--- src/rtl/encoder_pkg.sv ---
// Shared definitions for the debounced 8-to-3 priority encoder:
// FSM state encoding, the default debounce length and the priority encoder.
package encoder_pkg;

    typedef enum logic [1:0] {
        IDLE     = 2'd0,
        DEBOUNCE = 2'd1,
        HOLD     = 2'd2,
        RELEASE  = 2'd3
    } state_t;

    localparam int DEFAULT_DEBOUNCE_CYCLES = 4;

    // Index of the highest set bit; bit 7 wins. Returns 0 for an all-zero
    // vector, which callers must never rely on.
    function automatic logic [2:0] prio_enc8(input logic [7:0] v);
        logic [2:0] idx;
        idx = 3'd0;
        for (int i = 0; i < 8; i++) begin
            if (v[i]) begin
                idx = i[2:0];
            end
        end
        return idx;
    endfunction

endpackage

--- src/rtl/sync_2ff.sv ---
// Two-flop synchronizer for a bus of independent asynchronous lines.
// Each bit is synchronized on its own; no cross-bit coherence is implied.
module sync_2ff #(
    parameter int WIDTH = 8
) (
    input  logic             clk,
    input  logic             rst_n,
    input  logic [WIDTH-1:0] d,
    output logic [WIDTH-1:0] q
);

    logic [WIDTH-1:0] meta;

    // First stage may go metastable; second stage gives it a full cycle to settle.
    always_ff @(posedge clk or negedge rst_n) begin
        if (!rst_n) begin
            meta <= '0;
            q    <= '0;
        end else begin
            meta <= d;
            q    <= meta;
        end
    end

endmodule

--- src/rtl/encoder_8to3_debounced.sv ---
// Debounced 8-to-3 priority encoder with a valid/ack handshake.
// Raw request lines are synchronized, the highest active line must stay the
// winner for DEBOUNCE_CYCLES samples, then its index is presented until the
// consumer acknowledges. A line that stays held never produces a second event.
module encoder_8to3_debounced
    import encoder_pkg::*;
#(
    parameter int DEBOUNCE_CYCLES = DEFAULT_DEBOUNCE_CYCLES,
    parameter int CNT_W           = 3
) (
    input  logic       clk,
    input  logic       rst_n,
    input  logic       en,
    input  logic [7:0] req,
    input  logic       ack,
    output logic [2:0] code,
    output logic       valid,
    output logic       busy
);

    localparam logic [CNT_W-1:0] CNT_LAST = CNT_W'(DEBOUNCE_CYCLES - 1);

    logic [7:0]       sreq;
    logic [2:0]       sreq_idx;
    logic             sreq_any;
    state_t           state;
    logic [2:0]       cand;
    logic [CNT_W-1:0] cnt;

    sync_2ff #(
        .WIDTH (8)
    ) u_sync (
        .clk   (clk),
        .rst_n (rst_n),
        .d     (req),
        .q     (sreq)
    );

    assign sreq_idx = prio_enc8(sreq);
    assign sreq_any = |sreq;

    // Main FSM; busy is updated together with every state change so it
    // always mirrors whether the state just entered is non-IDLE.
    always_ff @(posedge clk or negedge rst_n) begin
        if (!rst_n) begin
            state <= IDLE;
            cand  <= 3'd0;
            cnt   <= '0;
            code  <= 3'd0;
            valid <= 1'b0;
            busy  <= 1'b0;
        end else if (!en) begin
            state <= IDLE;
            cnt   <= '0;
            code  <= 3'd0;
            valid <= 1'b0;
            busy  <= 1'b0;
        end else begin
            case (state)
                IDLE: begin
                    if (sreq_any) begin
                        cand  <= sreq_idx;
                        cnt   <= '0;
                        state <= DEBOUNCE;
                        busy  <= 1'b1;
                    end else begin
                        busy  <= 1'b0;
                    end
                end
                DEBOUNCE: begin
                    if (!sreq_any || (sreq_idx != cand)) begin
                        cnt   <= '0;
                        state <= IDLE;
                        busy  <= 1'b0;
                    end else if (cnt == CNT_LAST) begin
                        code  <= cand;
                        valid <= 1'b1;
                        state <= HOLD;
                        busy  <= 1'b1;
                    end else begin
                        cnt   <= cnt + CNT_W'(1);
                    end
                end
                HOLD: begin
                    if (ack) begin
                        valid <= 1'b0;
                        state <= RELEASE;
                    end
                end
                RELEASE: begin
                    if (!sreq_any) begin
                        state <= IDLE;
                        busy  <= 1'b0;
                    end
                end
                default: begin
                    state <= IDLE;
                    cnt   <= '0;
                    valid <= 1'b0;
                    busy  <= 1'b0;
                end
            endcase
        end
    end

endmodule

--- config.mk ---
export PLATFORM = ihp-sg13g2
export DESIGN_NAME = encoder_8to3_debounced
export DESIGN_NICKNAME = d
export VERILOG_FILES = /design/src/rtl/encoder_pkg.sv /design/src/rtl/sync_2ff.sv /design/src/rtl/encoder_8to3_debounced.sv
export SDC_FILE = /design/constraint.sdc
export NUM_CORES = 1
export LEC_CHECK = 0
export ABC_AREA = 1
export BUFFER_PORTS_ARGS = -buffer_cell sg13g2_buf_2
export CORE_MARGIN = 20
export CORE_UTILIZATION = 35
export CTS_CLUSTER_SIZE = 4
export DETAILED_ROUTE_END_ITERATION = 8
export PLACE_DENSITY = 0.61
export SYNTH_ARGS = -nofsm -noshare
export SYNTH_HDL_FRONTEND = slang
export SYNTH_SLANG_ARGS = --single-unit
--- constraint.sdc ---
create_clock -name clk -period 2.3 [get_ports clk]
set_input_delay 0.46 -clock clk [delete_from_list [all_inputs] [get_ports clk]]
set_output_delay 0.46 -clock clk [all_outputs]
set_load 0.02 [all_outputs]
Word level (Yosys, flattened, before mapping)
Index checks and enable logic that the tools add are counted.
{"block": "totals", "rom_bits": 0, "ramBits": 0, "mem_count": 0, "regBits": 29, "latch_bits": 0, "word_cells": 70}
{"block": "classes", "reduce_logical": 10, "eq_ne": 18, "shift": 0, "n_bitwise": 0, "div": 0, "mul": 0, "addsub": 1, "n_mux": 33, "magnitude_cmp": 0}
{"cell": "$mux 3", "count": 13}
{"cell": "$ne 3x3->1 const B", "count": 5}
{"cell": "$mux 2", "count": 7}
{"cell": "$reduce_and 3->1", "count": 4}
{"cell": "$mux 1", "count": 9}
{"cell": "$ne 4x4->1 const B", "count": 2}
{"cell": "$pmux 2 s4", "count": 1}
{"cell": "$reduce_and 4->1", "count": 2}
{"cell": "$reduce_or 8->1", "count": 1}
{"cell": "$ne 3x1->1 const B", "count": 2}
{"cell": "$pmux 3 s2", "count": 1}
{"cell": "$eq 2x2->1 const B", "count": 2}
{"cell": "$ne 2x1->1 const B", "count": 2}
{"cell": "$ne 4x1->1 const B", "count": 1}
{"cell": "$add 3x1->3 const B", "count": 1}
{"cell": "$eq 3x2->1 const B", "count": 1}
{"cell": "$ne 3x3->1", "count": 1}
{"cell": "$pmux 1 s3", "count": 1}
{"cell": "$eq 2x1->1 const B", "count": 1}
{"cell": "$logic_not 2->1", "count": 1}
{"cell": "$ne 2x2->1 const B", "count": 1}
{"cell": "$pmux 1 s2", "count": 1}
{"cell": "$logic_not 1->1", "count": 1}
{"cell": "$logic_or 1x1->1", "count": 1}

Depth between registers and ports, before layout
Gate-level depths: netlist (run 1).
{"block": "depth", "word_depth": 12, "mapped_depth": 14}

By module
A second synthesis (run 1) with hierarchy kept.
{"block": "unflattened", "hier_cells": 133, "area_unflattened_um2": 2278.9}
{"mod": "encoder_8to3_debounced", "seq_area_each_um2": 636.9, "cells_each": 117, "instances": 1, "area_each_um2": 1495.1}
{"mod": "sync_2ff", "seq_area_each_um2": 783.8, "cells_each": 16, "instances": 1, "area_each_um2": 783.8}

Least setup slack after synthesis (run 1)
Ideal clock, no wire load.
{"block": "synth_path", "kind": "input to register", "startpoint": "input en", "endpoint": "register state[0]", "path_slack_ns": 1.163, "setup_ns": 0.118, "arrival_time_ns": 1.018, "path_stages": 6, "path_cell_list": "inv_1 nor3_1 nand4_1 nand2_1 nand2_1 nand2_1"}
{"block": "synth_via", "elab_chain_cells": 2}
{"item": "from (decl)", "line": "encoder_8to3_debounced.sv:13", "source": "input logic en,"}
{"item": "$ne 4x4->1 (no source line) / $ne 3x3->1 (equally long branches)"}
{"item": "$reduce_and 4->1 (no source line)"}
{"item": "to (signal assigned)", "line": "encoder_8to3_debounced.sv:46", "source": "state <= IDLE;"}
{"item": "to (signal assigned)", "line": "encoder_8to3_debounced.sv:53", "source": "state <= IDLE;"}
{"item": "to (signal assigned)", "line": "encoder_8to3_debounced.sv:64", "source": "state <= DEBOUNCE;"}
{"item": "to (decl)", "line": "encoder_8to3_debounced.sv:26", "source": "state_t state;"}
Several ways; a longest one is shown, not always the timed one.
A chain may end at the register's enable or synchronous reset.

Final worst setup path (run 1)
{"block": "layout_path", "startpoint": "register u_sync.q[5]", "endpoint": "register cnt[0]"}
{"block": "layout_via", "elab_chain_cells": 8}
{"item": "from (decl)", "line": "sync_2ff.sv:9", "source": "output logic [WIDTH-1:0] q"}
{"item": "from (signal assigned)", "line": "sync_2ff.sv:21", "source": "q <= meta;"}
{"item": "$mux 3 (3 in a row)", "line": "encoder_pkg.sv:20", "source": "if (v[i]) begin"}
{"item": "$ne 3x3->1", "line": "encoder_8to3_debounced.sv:71", "source": "if (!sreq_any || (sreq_idx != cand)) begin"}
{"item": "$logic_or 1x1->1", "line": "encoder_8to3_debounced.sv:71"}
{"item": "$mux 3", "line": "encoder_8to3_debounced.sv:71"}
{"item": "$pmux 3 s2", "line": "encoder_8to3_debounced.sv:59", "source": "case (state)"}
{"item": "$mux 3", "line": "encoder_8to3_debounced.sv:52", "source": "end else if (!en) begin"}
{"item": "to (signal assigned)", "line": "encoder_8to3_debounced.sv:81", "source": "cnt <= cnt + CNT_W'(1);"}
{"item": "to (decl)", "line": "encoder_8to3_debounced.sv:28", "source": "logic [CNT_W-1:0] cnt;"}
Several ways; a longest one is shown, not always the timed one.

==> run summary, run 1 <==
For the clock share of power, the log shows 22.1%. Setup repair after global routing left no endpoint under its margin. Synthesis handed over a netlist of 131 instances. In this run the power spent charging and discharging nets is 0.0002549 W. The register share of total power came out at 64.1%. The worst setup path is launched from a register. The run gives 0 as the count of inserted tapcells. The cell family contributing the most delay on the critical path is simple AND/OR/NAND/NOR gates.

Summing the areas of all compound-gate instances in the mapped netlist gives 5.918% of the synthesized area. The buffers inserted during post-CTS setup optimization came out at 0. Total power for the finished layout comes to 0.001217 W. Sorting the synthesized cells by area gives the leading types as sg13g2_dfrbpq_1, sg13g2_nand2_1, sg13g2_inv_1. The worst-case IR drop observed on VDD is 3124 uV. On the worst path, the slowest cell contributes a delay of 0.27 ns.

By area, the combinational part of the netlist is dominated by simple AND/OR/NAND/NOR gates. The max-slew headroom at the worst pin was 89.83%. The nature of the critical path endpoint was a register. Sorting the synthesized cells by how often they occur yields sg13g2_dfrbpq_1, sg13g2_nand2_1, sg13g2_inv_1.

The internal power summed over all cells is 0.0009620 W. Counting every net in the synthesized netlist gives 143. The floorplan step defined a die boundary enclosing 0.01452 mm^2.

In this run the remaining antenna-violating nets after routing total 0. After synthesis, the largest area contributor takes up 62.64% of total cell area. The overall global routing resource usage is 3.473%, and the number of buffers inserted during clock tree synthesis is 9. After detailed routing, the number of vias per cell comes to 5.442.

The final layout contains routed wiring with a total length of 3180 um. The number of placed instances, taps included, is 151. The clock skew is 0.008497 ns.

The count of synthesis-stage warnings from yosys is 1, and the maximum clock rate is 838.0 MHz. The die width is 120.5 um. After clock tree synthesis, the clock-pin slew on the worst setup and hold paths is 0.04 ns.

The number of input and output port buffers inserted was 16; the number of diodes added for antenna fixing was 0. The tools report the routability congestion estimate as 0.4786. Across all layers, the routed design uses 887 vias. The path class of the tightest hold or removal check is register to register.

The worst path needs 1.193 ns of the cycle, external delays included. Ratio of final minimum period to clock period: 51.88%. For the count of endpoints failing hold in the final timing report, the log shows 0. The insertion delay of the later-clocked pin in the worst-skew pair is 0.22 ns, and the count of hold-fix buffers inserted at cts is 0. The chip height was 120.5 um. The region available for standard cell placement spans 0.006060 mm^2. In this run, synthesis produced a sequential element count of 29. The tools report the largest net degree at the start of global routing as 9.

The data arrival time of the worst path is 1.29 ns. The fraction of power spent switching nets works out to 20.94%. Relative to the synthesized area, the layout overhead comes to 14.16%. For the pin with the worst max-slew slack, the measured transition is 0.2550 ns.

The leading area contributor after synthesis is sg13g2_dfrbpq_1. The logic gate share of total power is 13.8%, and the required time at the worst-slack endpoint is 2.40 ns. The tools report the initial antenna violation count as 0. The total half-perimeter wirelength after legalization and detailed placement is 2434 um, and the maximum fanout encountered on the critical timing path is 5.

Number of pins with negative max-slew slack in the final report: 0. The tools report the global-route wire length before repair as 5140 um. The critical path is of the register to register type. The critical path goes through inv_4 -> nand2_2 -> o21ai_1 -> xnor2_1 -> a21oi_2 -> nand4_1 -> nand2_2 -> nand2_1 -> nand2_1.

Setup violations remaining at the end of the flow were counted as 0. After Yosys synthesis, and, or, nand and nor cells account for 25.28% of the synthesized area. For this run, the detailed router's first-pass iteration total came to 4.

For this run the aggregate overflow at the end of global routing stands at 0. After the first detailed-routing iteration, the DRC count stood at 17. The average instance in the mapped netlist occupies 17.31 um^2. The tree built by TritonCTS fans out to 29 sinks. For this design the static power due to leakage is 228.0 nW. The post-detailed-route wirelength per cell works out to 19.51 um.

In this run the deepest clock path goes through 2 buffers. CTS built an H-tree with a depth of 3. The number of gates resized after CTS was 0. The post-route netlist has 25.77% of its cells at a drive strength greater than 1. In this run the cell area of the synthesized design comes to 0.002268 mm^2. The largest individual stage delay along the critical path comes from the cell sg13g2_nand4_1.

The run gives 0 as the number of max-fanout violations in the final report. The flow ran to the end, and the final reports show no timing, DRC or antenna violations. The count of cell types in the netlist is 19. The number of top-level pins came out at 17. Among all flip-flop cells after synthesis, the most frequent one is sg13g2_dfrbpq_1.

After synthesis, flip-flops and latches occupy 62.64% of the total area. The tightest hold path in the finished design has a slack of 0.1926 ns. The number of remaining DRC errors was 0. Summed over all failing endpoints, the final setup total negative slack is 0 ns. TritonCTS built the clock tree. The share of synthesized area spent on multiplexers was 0%. The tool flagged a number of max-cap violations equal to 0. After floorplanning, the core was divided into 20 placement rows. Once the floorplan was initialized, standard cells occupied 37.43% of the core. The number of buffers and inverters on the critical path works out to 1. The tools report the cell at the root of the clock tree as sg13g2_buf_4. The xor and xnor area share after synthesis is 0.6400%. The ratio of total power to cell area was 470.1 mW/mm^2.

The run gives 163 as the post-layout instance count excluding filler cells. The most common cell in the synthesized netlist is sg13g2_dfrbpq_1. The final layout contains 174 nets.

The tools report the number of global-route vias before repair as 883.
-- through the flow --
step	instance area (um^2)	util [%]	setup slack [ns]
final	2589	42.72	1.107
after global routing	2589	42.72	0.9635
after CTS	2589	42.72	1.102
after detailed placement	2442	40.30	0.9334
after global placement	2442	40.30	0.9657
after floorplan	2268	-	1.163
-- power groups by stage --
| stage | logic (W) | registers, W | clock network [W] |
|---|---|---|---|
| 6_report | 0.000168 | 0.000781 | 0.000269 |
| 5_1_grt | 0.000188 | 0.000784 | 0.000300 |
| 4_1_cts | 0.000169 | 0.000780 | 0.000279 |
| 3_5_place_dp | 0.000168 | 0.000787 | 0 |
| 3_3_place_gp | 0.000164 | 0.000786 | 0 |
| 2_1_floorplan | 0.000107 | 0.000791 | 0 |
-- flip-flops by register name, indices dropped and copies added (netlist names) --
name	flops
cand	3
state	2
valid	1
u_sync.meta	8
u_sync.q	8
busy	1
code	3
cnt	3
-- layout by cell type, fill, tap and decap left out --
master,count
sg13g2_dfrbpq_1,29
sg13g2_inv_1,22
sg13g2_nand2_1,22
sg13g2_buf_2,16
sg13g2_nand3_1,11
sg13g2_nor2_1,10
sg13g2_nand2_2,9
sg13g2_buf_4,9
sg13g2_a21oi_1,7
sg13g2_o21ai_1,5
sg13g2_nor3_1,4
sg13g2_buf_1,4
sg13g2_nor2_2,3
sg13g2_inv_4,2
sg13g2_nor2b_2,2
sg13g2_nand4_1,2
sg13g2_xnor2_1,1
sg13g2_a21oi_2,1
sg13g2_and2_1,1
sg13g2_nor2b_1,1
sg13g2_a22oi_1,1
sg13g2_nand2b_1,1
-- layer usage --
layer | part of all wire [%] | global-route usage [%] | wire length, um | vias up
Metal5 | 0 | 0 | 0 | -
Metal2 | 56 | 9.103 | 1795 | 368
Metal4 | 1.7 | 0 | 55 | 0
Metal3 | 42 | 5.274 | 1329 | 14
Metal1 | - | - | - | 505
-- worst paths after layout --
check	from	endpoint	slack, ns	cells after the start
setup / recovery	u_sync.q[5]$_DFF_PN0_	cnt[0]$_DFFE_PN0P_	1.11	9
hold / removal	u_sync.meta[3]$_DFF_PN0_	u_sync.q[3]$_DFF_PN0_	0.19	0
setup reg to reg	u_sync.q[5]$_DFF_PN0_	cnt[0]$_DFFE_PN0P_	1.11	9
hold reg to reg	u_sync.meta[3]$_DFF_PN0_	u_sync.q[3]$_DFF_PN0_	0.19	0
max in group asynchronous	rst_n	u_sync.q[0]$_DFF_PN0_	1.56	2
min in group asynchronous	rst_n	u_sync.meta[4]$_DFF_PN0_	0.45	1
-- cell families (layout without fill, tap and decap cells) --
logic type             Yosys count  after routing
AND/OR/NAND/NOR                 66             66
flip-flops                      29             29
buffers and inverters           21             53
AO/OA/AOI/OAI                   14             14
XOR/XNOR                         1              1
-- final cells by class --
cell class | count | area, um^2
clock buffer | 9 | 130.6
clock inverter | 3 | 16.33
fill | 382 | 3471
inverter | 21 | 125.2
multi-input combinational | 81 | 722.1
sequential | 29 | 1421
timing repair buffer | 20 | 174.2
Power figures use the tool's default switching activity.
==> inputs of run 2 (changes only) <==
==> constraint.sdc (replaced) <==
create_clock -name clk -period 1.15 [get_ports clk]
set_input_delay 0.23 -clock clk [delete_from_list [all_inputs] [get_ports clk]]
set_output_delay 0.23 -clock clk [all_outputs]
set_load 0.02 [all_outputs]
==> run summary, run 2 (synthesized netlist as in run 1, its figures left out) <==
The run finished with clean final reports. Per report_power, the clock group accounts for 21.3% of the total. The die is 120.5 um wide. The number of top-level pins was 17. Per report_power, the combinational group accounts for 15.6% of the total. The flow inserted 0 tap cells. The critical path starts at u_sync.q[5]$_DFF_PN0_. In the layout the commonest cells are sg13g2_dfrbpq_1, sg13g2_inv_1, sg13g2_buf_1. The repair_antennas step left the layout with diodes totalling 0. Clock-pin slew was measured on the worst setup and hold paths at 0.04 ns.

The maximum vdd drop was 5320 uV; the post-detailed-route wirelength per cell was 19.01 um. The count of nets after finishing came out at 193. In the detailed route, the total length drawn on Metal4 is 129 um. The most common cell after layout, fill and taps aside was sg13g2_dfrbpq_1. In the global route stage, overall resource usage came out at 3.638%.

Power spread over the standard cell area amounts to 901.2 mW/mm^2. TritonCTS built the clock tree. The first routing iteration left 30 violations. The global-route wire length before repair is 5464 um, and the number of input and output port buffers inserted is 16. The floorplan step defined a core boundary enclosing 0.006060 mm^2. The clock arrives with 0.002666 ns of skew. The routed design has 3460 um of wire. For this run, the detailed router's first-pass iteration total came to 4. The maximum fanout encountered on the critical timing path was 5; the count of hold-fix buffers inserted at cts was 0.

Setup repair after global routing could not meet its margin everywhere. The tools report the number of failing setup endpoints in the final timing report as 0. The initial antenna violation count was 0; the number of pins with negative max-slew slack in the final report was 0.

The tools report the cell at the root of the clock tree as sg13g2_buf_4. For this run, the top clock speed supported by timing is 889.2 MHz. The required time at the worst-slack endpoint was 1.25 ns. Across the run, the number of max-cap violations was 0. The number of max-fanout violations in the final report was 0.

For this block, wires on Metal2 add up to 1944 um. At the pin with the least slew margin, the transition time is 0.2390 ns. After legalization and detailed placement, the total HPWL measured 2606 um.

Hold timing on the final database bottoms out at a slack of 0.09901 ns. For this run, the slowest stage of the critical path takes 0.19 ns. Sequential cells account for 63.1% of the total power.

The run gives 0.22 ns as the insertion delay of the later-clocked pin in the worst-skew pair. In the routed design, unresolved DRC markers number 0. The area added between synthesis and finish works out to 21.20%.

The run gives 2 as the deepest clock path buffer count. The cell with the biggest individual delay on the critical path is sg13g2_dfrbpq_2. Cell internal power was estimated by the tool at 0.001959 W. The chip height is 120.5 um, and the via density per instance is 5.445. The count of nets left with antenna violations once routing finished came out at 0. The worst hold path begins at req[6]. The tools report the clock sink count as 29.

The floorplan has 20 rows. The startpoint of the most critical register-to-register path was u_sync.q[5]$_DFF_PN0_. The die covers 0.01452 mm^2. The critical path goes through inv_4 -> nand2_2 -> o21ai_1 -> xnor2_1 -> a21oi_2 -> nand4_1 -> buf_1 -> nand2_2 -> nand2_1 -> nand2_1. The starting density of the core was 37.43%; the Metal3 wire length was 1386 um. The count of endpoints failing hold in the final timing report is 0, and the max-slew headroom at the worst pin is 90.47%. By startpoint and endpoint, the worst setup path is classified as register to register. The logs give 0.4782 for the routability congestion estimate and 9 for the number of buffers inserted during clock tree synthesis. The number of global-route vias before repair was 968; the post-route minimum period was 1.125 ns. In the final layout, the registers with the most flip-flops are u_sync.meta x8, u_sync.q x8. The ratio of final minimum period to clock period was 97.79%; the data arrival time of the worst path was 1.23 ns. Highest metal layer with signal wires: Metal4. Summed over all layers, the global routing overflow is 0. The final cell area excluding filler cells came out at 0.002749 mm^2. STA classifies the critical path endpoint as a register.

In this run the number of H-tree levels came out at 3. Of the total power, the share spent switching nets is 20.92%. STA classifies the critical path startpoint as a register. The analysis attributes to net switching a power of 0.0005183 W. Fraction of layout instances using a drive strength above 1: 28.02%. The final route contains 991 vias. After detailed placement, the total cell area comes to 0.002508 mm^2. The leakage power was 219.2 nW; the largest net degree at the start of global routing was 9. The path class of the tightest hold or removal check is input pin to register.
run 2: through the flow:
stage | setup WS, ns | cells | utilization [%] | total power (W) | setup TNS [ns]
floorplan | 0.1208 | 131 | - | 0.001797 | 0
global placement | 0.04623 | 160 | 41.38 | 0.001909 | 0
detailed placement | 0.005790 | 160 | 41.38 | 0.001927 | 0
CTS | 0.003278 | 172 | 43.80 | 0.002464 | 0
global route | -0.07587 | 182 | 45.36 | 0.002590 | -0.4364
finish | 0.02537 | 182 | 45.36 | 0.002477 | 0
run 2: layer usage:
metal	vias to the layer above	track usage, %
Metal1	540	-
Metal2	427	10.10
Metal3	24	5.023
Metal4	0	0.1000
Metal5	-	0
run 2: critical path, delay by kind of cell, from the launching register on:
family                 cells  cell delay (ns)
XOR/XNOR                   1             0.11
flip-flops                 1             0.19
AO/OA/AOI/OAI              2             0.24
buffers and inverters      2             0.14
AND/OR/NAND/NOR            5             0.34
run 2: timing repair:
| item | in CTS | in global routing |
|---|---|---|
| cloned | 0 | 0 |
| pin swaps | 2 | 4 |
| setup endpoints to repair | 2 | 10 |
| setup buffers | 0 | 10 |
| gates resized for setup | 0 | 9 |
run 2: power groups by stage:
stage,Combinational (W),Clock (W),Sequential (W)
floorplan,0.000214,0,0.00158
global route,0.000430,0.000587,0.00157
global placement,0.000337,0,0.00157
finish,0.000386,0.000527,0.00156
CTS,0.000354,0.000546,0.00156
detailed placement,0.000350,0,0.00158
run 2: cell type report:
class	instances	area [um^2]
Timing Repair Buffer	39	315.7
Multi-Input combinational cell	81	733.0
Inverter	21	127.0
Sequential cell	29	1426
Clock inverter	3	16.33
Fill cell	376	3311
Clock buffer	9	130.6
run 2: path summary, 6_finish.rpt:
| path | cells after the start | end | slack, ns |
|---|---|---|---|
| max | 10 | cnt[0]$_DFFE_PN0P_ | 0.03 |
| min | 1 | u_sync.meta[6]$_DFF_PN0_ | 0.1 |
| max reg2reg | 10 | cnt[0]$_DFFE_PN0P_ | 0.03 |
| min reg2reg | 0 | u_sync.q[0]$_DFF_PN0_ | 0.19 |
| max in group asynchronous | 2 | cand[0]$_DFFE_PN0P_ | 0.59 |
| min in group asynchronous | 1 | u_sync.meta[7]$_DFF_PN0_ | 0.25 |
==> inputs of run 3 (changes only) <==
--- a/config.mk
+++ b/config.mk
@@ -7,6 +7,7 @@
 export LEC_CHECK = 0
 export ABC_AREA = 1
 export BUFFER_PORTS_ARGS = -buffer_cell sg13g2_buf_2
+export CORE_ASPECT_RATIO = 0.75
 export CORE_MARGIN = 20
 export CORE_UTILIZATION = 35
 export CTS_CLUSTER_SIZE = 4
==> run summary, run 3 (synthesized netlist as in run 1, its figures left out) <==
During I/O placement, the number of pins put on the boundary was 17. In this run the register-to-register setup slack is 0.03 ns. The tools report the full die area as 0.01459 mm^2.

The post-layout instance count excluding filler cells is 174. The internal portion of the total power is 0.001940 W. The min-delay analysis places its worst path in the category input pin to register. After detailed routing, the wire length on Metal2 is 1999 um.

The clock period could shrink to 1.120 ns. From bottom edge to top edge, the die measures 109.7 um. The tools report the register share of total power as 63.8%. The detail route stage leaves a number of antenna-violating nets equal to 0. Setup repair after global routing could not meet its margin everywhere. For the number of pins with negative max-slew slack in the final report, the log shows 0.

The first global-routing pass estimated 5745 um of wire. Dividing the detail-routed wire length by the instance count gives 20.28 um. The worst slack after detailed placement was 0.02055 ns; the insertion delay of the later-clocked pin in the worst-skew pair was 0.21 ns. Once placement finished, the instance area stood at 0.002486 mm^2. After detailed routing, the total wire length is 3529 um. For this run, the top clock speed supported by timing is 893.1 MHz. The count of endpoints failing hold in the final timing report was 0. Most common cell after layout, fill and taps aside: sg13g2_dfrbpq_1.

STA puts the critical path data arrival time at 1.21 ns. The worst path meets setup with 0.03035 ns of slack. The logs give 3 for the H-tree depth reported by CTS and 0 for the count of inserted tapcells.

The total negative slack is 0 ns, and the die width is 133.0 um. After detailed routing, the number of remaining DRC violations is 0. TritonCTS built the clock tree. Critical path's largest stage delay: 0.19 ns. The fraction of the core area covered by cells at the end of the flow is 45.35%.

The post-route netlist has 31.03% of its cells at a drive strength greater than 1. For this run, the detailed router's first-pass iteration total came to 4. The flow ran to the end, and the final reports show no timing, DRC or antenna violations. The congestion estimate from routability-driven global placement came to 0.4863. The number of max-fanout violations in the final report is 0, and the initial antenna violation count is 0. The number of placement rows was 17; the clock sink count was 29. The category of the worst setup path launch point was a register. Including well taps, the total number of placed cells is 157.

The ratio of final minimum period to clock period is 97.36%. The share of total power dissipated in combinational logic is 14.7%. The tool flagged a number of max-cap violations equal to 0. No sink is reached through more buffers than the 2 on the longest clock path. The repair_antennas step left the layout with diodes totalling 0. IR analysis of the VDD net gives a maximum drop of 4650 uV.

For this run, the total global-route usage over all layers was measured as 3.701%. For the reported net switching power, the log shows 0.0005165 W. Detailed routing placed a total of 1487 um of wire on Metal3. The critical path class was register to register.

The largest registers in the layout are u_sync.meta x8, u_sync.q x8. The net count of the finished layout is 185. The worst setup path is captured at a register. Dividing total power by cell area gives a power density of 910.0 mW/mm^2. The area growth from synthesis to layout is 19.04%. The tools report the cell at the root of the clock tree as sg13g2_buf_4. The fraction of power spent switching nets is 21.02%, and the core footprint is 0.005953 mm^2. The initial utilization of the core area, before any placement, comes to 38.10%. After clock tree synthesis, the clock-pin slew on the worst setup and hold paths is 0.04 ns. Required time at the worst-slack endpoint: 1.24 ns.

For the final database, setup skew stands at 0.004320 ns. Leaving out fill and tap cells, the most frequent cells in the layout are sg13g2_dfrbpq_1, sg13g2_inv_1, sg13g2_buf_2. The leakage power is 213.9 nW, and the transition time at the pin with the least slew margin is 0.2204 ns. The number of input and output port buffers inserted came out at 16. The slowest stage of the critical path is the sg13g2_dfrbpq_2 cell. For the total number of vias, the log shows 936.

The final global-route overflow total is 0, and the via density per instance is 5.379. In this run, CTS created clock tree buffers numbering 9. The number of global-route vias before repair is 991.

The layout has 373 filler cells. The largest net degree at the start of global routing came out at 9. After detailed routing, the Metal4 layer carries 42 um of wire. For the max-slew headroom at the worst pin, the log shows 91.21%. For the clock share of power, the log shows 21.5%. After routing the design area is 0.002700 mm^2. The number of failing setup endpoints in the final timing report is 0, and the number of DRC markers in iteration 0 is 55.

Traced cell by cell, the critical path runs through inv_4 -> nand2_2 -> o21ai_1 -> xnor2_1 -> a21oi_2 -> nand4_1 -> buf_2 -> nand3_1 -> nand2_1. The maximum fanout encountered on the critical timing path works out to 5. Detailed placement ended at an HPWL of 2697 um.
-- run 3: cell count changes in the layout (fill, tap and decap cells not counted), sizes merged --
cell	before	now
buf	48	40
-- run 3: final cells by class --
class / instances / area, um^2 / area share [%]
clock buffer: 9 / 130.6 / 4.839
clock inverter: 3 / 16.33 / 0.6048
multi-input combinational: 81 / 742.1 / 27.49
sequential: 29 / 1426 / 52.82
inverter: 21 / 127.0 / 4.704
timing repair buffer: 31 / 257.6 / 9.543
-- run 3: path summary, 6_finish.rpt --
| path | startpoint | endpoint | cells past startpoint |
|---|---|---|---|
| worst max-delay path | u_sync.q[4]$_DFF_PN0_ | state[1]$_DFFE_PN0P_ | 9 |
| worst min-delay path | req[4] | u_sync.meta[4]$_DFF_PN0_ | 1 |
| worst max register to register | u_sync.q[4]$_DFF_PN0_ | state[1]$_DFFE_PN0P_ | 9 |
| worst min register to register | u_sync.meta[1]$_DFF_PN0_ | u_sync.q[1]$_DFF_PN0_ | 0 |
| max in group asynchronous | rst_n | code[1]$_DFFE_PN0P_ | 2 |
| min in group asynchronous | rst_n | u_sync.meta[3]$_DFF_PN0_ | 1 |
-- run 3: worst max-delay path: cells and delay by family, from the launching register on --
| kind | cells | cell delay, ns |
|---|---|---|
| buf+inv | 2 | 0.16 |
| flops | 1 | 0.19 |
| xor+xnor | 1 | 0.11 |
| simple gates | 4 | 0.29 |
| compound gates | 2 | 0.25 |
-- run 3: repair_timing --
| action | in CTS | in global routing |
|---|---|---|
| pin swaps | 0 | 11 |
| resized for setup | 1 | 11 |
| endpoints found under the setup margin | 2 | 10 |
| hold buffers | 0 | 0 |
| setup buffers | 0 | 5 |
-- run 3: power by group through the flow --
stage / clock [W] / combinational (W) / sequential, W
2_1_floorplan: 0 / 0.000214 / 0.00158
3_3_place_gp: 0 / 0.000336 / 0.00157
3_5_place_dp: 0 / 0.000346 / 0.00158
4_1_cts: 0.000548 / 0.000352 / 0.00156
5_1_grt: 0.000585 / 0.000407 / 0.00158
6_report: 0.000529 / 0.000360 / 0.00157
-- run 3: layer usage --
layer / up-vias / share of wire, % / global-route usage (%)
Metal1: 522 / - / -
Metal5: - / 0 / 0
Metal2: 402 / 57 / 9.452
Metal4: 0 / 1.2 / 0
Metal3: 12 / 42 / 5.789
-- run 3: per-stage QoR --
stage	power (W)	hold WS, ns
floorplan	0.001797	0.1836
global placement	0.001907	0.1852
detailed placement	0.001923	0.1856
CTS	0.002464	0.08754
global route	0.002571	0.07680
finish	0.002457	0.09882
